--- src/rtl/fft_peak_detect.sv ---
// fft_peak_detect: per-bin approximate magnitude (max + min/2) and per-frame
// peak search over NBINS consecutive FFT bins, with bin-sequence checking.
// Optional build macro FFT_PEAK_SKIP_DC_EN excludes bin 0 (DC) from the peak
// search while still using it to start and sequence-check the frame.
module fft_peak_detect #(
   parameter int WIDTH = 16,
   parameter int NBINS = 8,
   parameter int IDX_W = 3
) (
   input  logic                    fastclk,
   input  logic                    rst_n,
   input  logic                    in_valid,
   input  logic signed [WIDTH-1:0] in_re,
   input  logic signed [WIDTH-1:0] in_im,
   input  logic [IDX_W-1:0]        in_index,
   output logic                    peak_valid,
   output logic [IDX_W-1:0]        peak_index,
   output logic [WIDTH-1:0]        peak_mag,
   output logic                    frame_err
);

   localparam logic [IDX_W-1:0] LAST_IDX = IDX_W'(NBINS - 1);

   // |x| as unsigned; the most negative input maps to 2^(WIDTH-1) exactly.
   function automatic logic [WIDTH-1:0] abs_val(input logic signed [WIDTH-1:0] x);
      logic [WIDTH-1:0] u;
      u = x;
      return x[WIDTH-1] ? (~u + WIDTH'(1)) : u;
   endfunction

   // max(a,b) + min(a,b)/2 with a truncating shift; bounded to 1.5*2^(WIDTH-1).
   function automatic logic [WIDTH-1:0] approx_mag(input logic [WIDTH-1:0] a,
                                                   input logic [WIDTH-1:0] b);
      logic [WIDTH-1:0] hi, lo;
      hi = (a >= b) ? a : b;
      lo = (a >= b) ? b : a;
      return hi + (lo >> 1);
   endfunction

   typedef enum logic {IDLE, ACCUM} state_t;

   state_t           state, state_nxt;
   logic [IDX_W-1:0] exp_idx, exp_nxt;
   logic             ld, upd, done, err;
   logic             ld_max, upd_max;

   logic             vld_p1;
   logic [WIDTH-1:0] a_p1, b_p1;
   logic [IDX_W-1:0] idx_p1;

   logic [WIDTH-1:0] mag_p2;
   logic [IDX_W-1:0] idx_p2;
   logic             ld_p2, upd_p2, done_p2, err_p2;

   logic             done_p3;
   logic [WIDTH-1:0] run_max;
   logic [IDX_W-1:0] run_idx;

   // ---- stage 1: component magnitudes, index and valid registered together
   // Capture |re|, |im| and the bin index for every strobe.
   always_ff @(posedge fastclk) begin
      if (!rst_n) vld_p1 <= 1'b0;
      else        vld_p1 <= in_valid;
      a_p1   <= abs_val(in_re);
      b_p1   <= abs_val(in_im);
      idx_p1 <= in_index;
   end

   // Sequence checker: decide what each stage-1 bin does to the running max.
   always_comb begin
      state_nxt = state;
      exp_nxt   = exp_idx;
      ld        = 1'b0;
      upd       = 1'b0;
      done      = 1'b0;
      err       = 1'b0;
      if (vld_p1) begin
         case (state)
            IDLE: begin
               if (idx_p1 == '0) begin
                  ld        = 1'b1;
                  exp_nxt   = IDX_W'(1);
                  state_nxt = ACCUM;
               end
            end
            ACCUM: begin
               if (idx_p1 == exp_idx) begin
                  upd     = 1'b1;
                  exp_nxt = exp_idx + 1'b1;
                  if (idx_p1 == LAST_IDX) begin
                     done      = 1'b1;
                     state_nxt = IDLE;
                  end
               end else if (idx_p1 == '0) begin
                  // premature restart: drop the partial frame, this bin opens a new one
                  err     = 1'b1;
                  ld      = 1'b1;
                  exp_nxt = IDX_W'(1);
               end else begin
                  err       = 1'b1;
                  state_nxt = IDLE;
               end
            end
            default: state_nxt = IDLE;
         endcase
      end
   end

`ifdef FFT_PEAK_SKIP_DC_EN
   // DC only opens the frame; bin 1 seeds the running max.
   assign ld_max  = upd && (idx_p1 == IDX_W'(1));
   assign upd_max = upd && (idx_p1 != IDX_W'(1));
`else
   assign ld_max  = ld;
   assign upd_max = upd;
`endif

   // ---- stage 2: magnitude plus the per-bin action from the sequence checker
   // Register FSM state, per-bin actions and the approximate magnitude.
   always_ff @(posedge fastclk) begin
      if (!rst_n) begin
         state   <= IDLE;
         exp_idx <= '0;
         ld_p2   <= 1'b0;
         upd_p2  <= 1'b0;
         done_p2 <= 1'b0;
         err_p2  <= 1'b0;
      end else begin
         state   <= state_nxt;
         exp_idx <= exp_nxt;
         ld_p2   <= ld_max;
         upd_p2  <= upd_max;
         done_p2 <= done;
         err_p2  <= err;
      end
      mag_p2 <= approx_mag(a_p1, b_p1);
      idx_p2 <= idx_p1;
   end

   // ---- stage 3: running max update, error pulse, completion flag
   // Strict compare so equal magnitudes keep the earlier (lower) bin.
   always_ff @(posedge fastclk) begin
      if (!rst_n) begin
         done_p3   <= 1'b0;
         frame_err <= 1'b0;
      end else begin
         done_p3   <= done_p2;
         frame_err <= err_p2;
      end
      if (ld_p2 || (upd_p2 && (mag_p2 > run_max))) begin
         run_max <= mag_p2;
         run_idx <= idx_p2;
      end
   end

   // ---- output register: publish the finished frame's peak, hold otherwise
   // A new frame's bin 0 may load run_max on this same edge; the old value is captured.
   always_ff @(posedge fastclk) begin
      if (!rst_n) begin
         peak_valid <= 1'b0;
         peak_index <= '0;
         peak_mag   <= '0;
      end else begin
         peak_valid <= done_p3;
         if (done_p3) begin
            peak_index <= run_idx;
            peak_mag   <= run_max;
         end
      end
   end

endmodule

--- config.mk ---
export PLATFORM = asap7
export DESIGN_NAME = fft_peak_detect
export DESIGN_NICKNAME = d
export VERILOG_FILES = /design/src/rtl/fft_peak_detect.sv
export SDC_FILE = /design/constraint.sdc
export NUM_CORES = 1
export LEC_CHECK = 0
export ABC_AREA = 1
export BUFFER_PORTS_ARGS = -buffer_cell BUFx2_ASAP7_75t_R
export CAP_MARGIN = 20
export CORE_AREA = 0.8 0.8 14.4 14.6
export CORNER = TC
export DETAILED_ROUTE_END_ITERATION = 16
export DIE_AREA = 0 0 15.2 15.4
export PLACE_DENSITY = 0.74
export SETUP_SLACK_MARGIN = 30.0
export SYNTH_ARGS = -nofsm -noshare
export SYNTH_HDL_FRONTEND = slang
export SYNTH_SLANG_ARGS = --single-unit
export TNS_END_PERCENT = 5
--- constraint.sdc ---
# times in ps, capacitances in fF
create_clock -name fastclk -period 595 [get_ports fastclk]
set_input_delay 119 -clock fastclk [delete_from_list [all_inputs] [get_ports fastclk]]
set_output_delay 119 -clock fastclk [all_outputs]
set_load 1 [all_outputs]
==> impl_results.md, run 1 <==
- Status: finished, final reports clean
- Drt initial violations: 117
- Crit-path cells: XOR2x1, NOR2x1, NAND3x1, NOR2x1, INVx1, OAI21x1, BUFx6f, NAND2x1, OAI21x1, NAND2x1, FAx1, INVx1, OAI21x1, AO21x1, XOR2x2
- CP dominant cell by count: OAI21x1
- Largest net degree at the start of global routing: 42
- Initial Utilization: 53.39%
- Die ar.: 234.1 µm²
- CTS Root Cell: BUFx4
- Max Fclk: 1.993 GHz
- Main area contributors after synthesis: DFFHQNx1 30%, NOR2x1 11%, NAND2x1 9.4%, XOR2x2 7.4%, AOI21x1 6.6%
- Cts bufs inserted: 9
- Register bit total from synthesis: 104
- Average vias per placed instance: 6.097
- Critical path class: register to register
- YS warnings: 1
- Clk buf depth: 2
- DRT Pass-1 Iters: 4
- Share of post-route cells with drive strength above 1: 24.02%
- Routed length on M2: 596 µm
- CTS resizes: 0
- Post-route ant nets: 0
- Detailed placer's ending HPWL: 1156 µm
- First-pass GRT wire length: 2399 µm
- Die Y-Extent: 15.40 µm
- Worst-Skew Late Latency: 69 ps
- Total wire length: 1354 µm
- Share of the synthesized area in the top cell type: 30.44%
- Worst EP arrival: 558 ps
- Routed wl M3: 674 µm
- Worst Max-Slew Pin Slew: 107.0 ps
- CP required: 651 ps
- Final slew viol count: 0
- Hold Path Class: input pin to register
- R2R setup slack: 93 ps
- End of the worst register-to-register path: mag_p2[8]
- Worst path depth: 15
- DR WL M4: 61 µm
- Tmin final: 501.7 ps
- Final Wtd Congestion: 0.5441
- Leading area contributor after synthesis: DFFHQNx1
- Slew headroom: 66.56%
- Pleak: 0.08269 µW
- Crit path launch: b_p1[14]
- Synth cell types: 31
- Max stage delay on crit path: 82 ps
- Sequential share of the synthesized area: 30.44%
- Die width: 15.20 µm
- P&R area growth vs syn: 8.135%
- Final net count: 925
- TritonCTS clock tree: built
- CP max-delay cell: DFFHQNx1
- Total negative slack: 0 ps
- Unrepaired setup endpoints after global routing: false
- Reg2reg start: b_p1[14]
- CP endpoint kind: register
- Final Hold Violating Endpoints: 0
- Hold_sp: in_index[1]
- Worst Path Max Fanout: 41
- Utilization after layout: 57.73%
- # IOs: 59
- Crit share post-route: 84.31%
- Worst slack, placed: 97.78 ps
- Max VDD drop: 0.002495 V
- Port-buffer cells: 58
- Grt total ovfl: 0
- Final setup viols: 0
- H-Tree Depth: 3
- Number of remaining DRC errors: 0
- Routed vias: 6054
- Final antenna diode count: 0
- Worst-path clk slew: 34 ps
- Layout fillers: 1001
- Syn Std Cell Area: 99.64 µm²
- Pwr dens: 8209 nW/µm²
- Clock sink total: 104
- Vias in the first global route: 5818
- All-Layer GR Usage: 7.569%
- Startpoint Class: register
- WL/cell: 1.364 µm
- R2R cell count: 15
- Final setup margin: 93.33 ps
- Setup crit end: mag_p2[8]
- Setup bufs post-CTS: 0
- Skew final: 5.129 ps
- FP Rows: 51
- Cell family with most CP delay: simple AND/OR/NAND/NOR gates
- Avg Cell Area, Syn: 0.1192 µm²
- Max cap viols: 0
- Post-Synthesis Cells: 836
- Post-CTS Hold Buffers: 0
- Syn_nets: 875
- Core ar.: 186.6 µm²
- Buf/Inv on CP: 3
[worst min path at each step]
| stage | end | cells past startpoint |
|---|---|---|
| finish | idx_p1[1] | 1 |
| global route | idx_p1[0] | 1 |
| CTS | idx_p1[1] | 1 |
| detailed placement | frame_err | 1 |
| global placement | done_p3 | 1 |
| floorplan | done_p3 | 1 |
[layer usage]
metal  global-route usage, %  vias up  share of wire (%)
M1                         -     2723                  -
M2                     17.60     3159                 44
M3                     15.39      153                 50
M4                     1.754       19                4.5
M5                     2.065        0                1.6
M6                         0        0                  0
M7                         0        -                  0
[synthesized netlist by cell type, drive strengths merged]
cell type    n
FA           1
MAJ          2
OR5          3
OA21        20
AOI22        5
AND3        10
BUF         24
NAND3       10
OR4          2
NOR3         3
AND2        14
OAI22        3
OR3         11
NOR2       131
DFFHQN     104
OA211       25
XNOR2       21
AO21        29
AO22         5
INV        144
OAI21       52
AOI21       56
AND4         2
NAND2      110
XOR2        49
[cell type report]
type | instances | area (µm²) | area share [%]
Clock buffer | 11 | 1.560 | 1.448
Clock inverter | 5 | 0.8165 | 0.7578
Inverter | 144 | 6.299 | 5.846
Multi-Input combinational cell | 564 | 61.05 | 56.66
Sequential cell | 104 | 30.33 | 28.15
Tap cell | 102 | 2.974 | 2.760
Timing Repair Buffer | 63 | 4.724 | 4.384
[logic make-up after synthesis]
family                   count (synthesis)  share of synthesized area [%]
flip-flops                             104                          30.44
AO/OA/AOI/OAI                          195                          21.99
adder cells (fa/ha/maj)                  3                         0.4682
buffers and inverters                  168                          8.297
XOR/XNOR                                70                          11.31
AND/OR/NAND/NOR                        296                          27.49
[per-stage QoR]
step	instances	cell area [µm²]	hold WS, ps	total power [µW]
floorplan	836	99.64	48.86	723.1
global placement	977	105.4	49.05	757.9
detailed placement	977	105.4	49.72	761.2
CTS	993	107.7	43.26	890.0
global route	993	107.7	39.61	920.4
finish	993	107.7	45.36	884.5
[power by group]
| group | switching (µW) | internal (µW) |
|---|---|---|
| Clock | 76.7 | 57.8 |
| Combinational | 257 | 191 |
| Sequential | 34.2 | 268 |
[state kept, by name, summed over array words and instances, names as in the netlist, 3 cells and up]
register,count
a_p1,16
b_p1,16
exp_idx,3
idx_p1,3
idx_p2,3
mag_p2,16
peak_index,3
peak_mag,16
run_idx,3
run_max,16
[cell usage in the layout, fill, tap and decap left out, drive strengths merged]
cell,instances
INV,148
NOR2,131
NAND2,110
DFFHQN,104
BUF,74
AOI21,56
OAI21,52
XOR2,49
AO21,29
OA211,25
XNOR2,21
OA21,20
AND2,14
OR3,11
NAND3,10
AND3,10
AOI22,5
AO22,5
OAI22,3
NOR3,3
OR5,3
MAJ,2
OR4,2
AND4,2
FA,1
CKINVDC,1
Power figures use the tool's default switching activity.
==> run 2, diff against run 1 <==
--- a/config.mk
+++ b/config.mk
@@ -12,7 +12,7 @@
 export CORNER = TC
 export DETAILED_ROUTE_END_ITERATION = 16
 export DIE_AREA = 0 0 15.2 15.4
-export PLACE_DENSITY = 0.74
+export PLACE_DENSITY = 0.77
 export SETUP_SLACK_MARGIN = 30.0
 export SYNTH_ARGS = -nofsm -noshare
 export SYNTH_HDL_FRONTEND = slang
==> constraint.sdc (replaced) <==
# times in ps, capacitances in fF
create_clock -name fastclk -period 430 [get_ports fastclk]
set_input_delay 86 -clock fastclk [delete_from_list [all_inputs] [get_ports fastclk]]
set_output_delay 86 -clock fastclk [all_outputs]
set_load 1 [all_outputs]
==> run 2 against run 1 <==
Compared with the run above:
- the flow now finishes with violations (setup timing)
- design area increased by 11%
- combinational power increased by 71%
- register-to-register slack got worse by 98 ps
- setup slack got worse by 98 ps
- maximum frequency increased by 15%
- count of clock-buffer cells in the layout increased by 1
- routed wire length increased by 6.4%
- power increased by 55%
==> impl_results.md, run 2 (same netlist as run 1, synthesis figures left out) <==
- Skew final: 5.066 ps
- H-Tree Depth: 3
- Final antenna diode count: 0
- Die ar.: 234.1 µm²
- Total wire length: 1440 µm
- Final slew viol count: 0
- First-pass GRT wire length: 2539 µm
- Share of post-route cells with drive strength above 1: 33.76%
- Final setup margin: -4.980 ps
- Final net count: 1044
- Routed vias: 6536
- Pleak: 0.09811 µW
- DR WL M4: 74 µm
- Post-route ant nets: 0
- Crit path launch: b_p1[11]
- # IOs: 59
- Internal Dissipation: 828.5 µW
- Detailed placer's ending HPWL: 1260 µm
- Logic gate share of total power: 55.9%
- Max cap viols: 0
- Initial Utilization: 53.39%
- CP dominant cell by count: NOR2x1
- Final setup viols: 7
- Core ar.: 186.6 µm²
- Status: finished, violations left
- Placed Cells: 1095
- Post-route cell area: 119.5 µm²
- P&R area growth vs syn: 19.94%
- Drt initial violations: 70
- Reg2reg start: b_p1[11]
- Total negative slack: -16.04 ps
- Crit share post-route: 101.2%
- Port-buffer cells: 58
- Die Y-Extent: 15.40 µm
- Worst Max-Slew Pin Slew: 86.26 ps
- CTS Root Cell: BUFx4
- Cts bufs inserted: 9
- Hold WS: 13.64 ps
- Switching share of total power: 39.41%
- WL/cell: 1.295 µm
- CP max-delay cell: DFFHQNx1
- Unrepaired setup endpoints after global routing: true
- Largest net degree at the start of global routing: 33
- Tmin final: 435.0 ps
- Die width: 15.20 µm
- Pwr dens: 11440 nW/µm²
- Critical path class: register to register
- CP endpoint kind: register
- Crit-path cells: XOR2x1, NOR2x1, AOI21x1, NOR2x1, NOR2x2, OAI21x1, BUFx6f, BUFx6f, OAI21x1, BUFx3, NOR2x1, NOR2x1, AOI21x1, OAI21x1, AOI21x1, XOR2x2
- Post-DP Area: 116.4 µm²
- Commonest non-fill, non-tap cell in the layout: INVx1
- Slew headroom: 73.04%
- Routed wl M3: 767 µm
- Average vias per placed instance: 5.878
- Worst Path Max Fanout: 14
- Number of remaining DRC errors: 0
- R2R setup slack: -5 ps
- Utilization after layout: 64.03%
- Worst-path clk slew: 33 ps
- Hold Path Class: input pin to register
- TritonCTS clock tree: built
- Hold_sp: in_index[0]
- Worst EP arrival: 491 ps
- Max VDD drop: 0.004021 V
- Max Fclk: 2.299 GHz
- Share of power burned in registers: 30.1%
- Routed length on M2: 577 µm
- Failing checks: setup timing
- Clock network power share: 14.0%
- Grt total ovfl: 0
- Clk buf depth: 2
- CP required: 486 ps
- Most frequent cells in the layout: 142 x INVx1, 124 x NOR2x1, 111 x BUFx3
- Clock sink total: 104
- Startpoint Class: register
- All-Layer GR Usage: 7.957%
- Final Wtd Congestion: 0.5604
- Worst-Skew Late Latency: 69 ps
- Final Hold Violating Endpoints: 0
- Vias in the first global route: 6448
- FP Rows: 51
- NetSw: 539.0 µW
- DRT Pass-1 Iters: 3
- Non-Filler Instances: 1112
- Max stage delay on crit path: 75 ps
[run 2: cell count changes in the layout (fill, tap and decap cells not counted), moves of 2 or more]
cell          previous run  this run
BUFx3                    4       111
NAND2x2                  3         6
NOR2x1                 127       124
INVx8                    2         0
NAND2x1                107       104
INVx1                  144       142
NOR2x2                   4         7
BUFx6f                   1        13
CKINVDCx6p67             0         2
INVx5                    2         0
INVx2                    0         2
[run 2: power groups by stage]
stage | Clock, µW | Combinational [µW] | Sequential (µW)
3_5_place_dp | 0 | 759 | 425
5_1_grt | 202 | 801 | 415
2_1_floorplan | 0 | 580 | 423
6_report | 191 | 765 | 412
4_1_cts | 193 | 763 | 412
3_3_place_gp | 0 | 751 | 424
[run 2: timing repair]
action                     in CTS  in global routing
pin swaps                      11                 13
cloned                          0                  0
resized for setup               4                  4
setup buffers                   0                  1
hold buffers                    0                  0
setup endpoints to repair      13                 14
[run 2: final cells by class]
class | instances | area (µm²)
Clock buffer | 12 | 1.764
Clock inverter | 4 | 0.8894
Fill cell | 992 | 67.13
Inverter | 144 | 6.328
Multi-Input combinational cell | 564 | 61.40
Sequential cell | 104 | 30.33
Tap cell | 102 | 2.974
Timing Repair Buffer | 182 | 15.83
[run 2: layer usage]
metal  share of wire, %  up-vias  track usage [%]
M7                    0        -                0
M6                    0        0                0
M5                  1.4        0            1.703
M4                  5.1       17            2.061
M3                   53      167            17.56
M2                   40     3392            17.06
M1                    -     2960                -
[run 2: path summary, 6_finish.rpt]
check	to	depth (start not counted)
worst max-delay path	mag_p2[9]	16
worst min-delay path	idx_p1[0]	1
worst max register to register	mag_p2[9]	16
worst min register to register	frame_err	1
[run 2: worst max-delay path, delay by kind of cell, from the launching register on]
kind                      cells  cell delay (ps)
and+or+nand+nor               5               78
buffers and inverters         3               78
xor gates and xnor gates      2               64
DFF                           1               75
AOI/OAI and AO/OA             6              119
[run 2: stage by stage]
stage                     setup WS, ps  power [µW]
after global routing            -22.84        1419
after global placement          -2.449        1176
final                           -4.980        1368
after floorplan                 -64.66        1003
after detailed placement        -6.799        1184
after CTS                       -3.671        1368
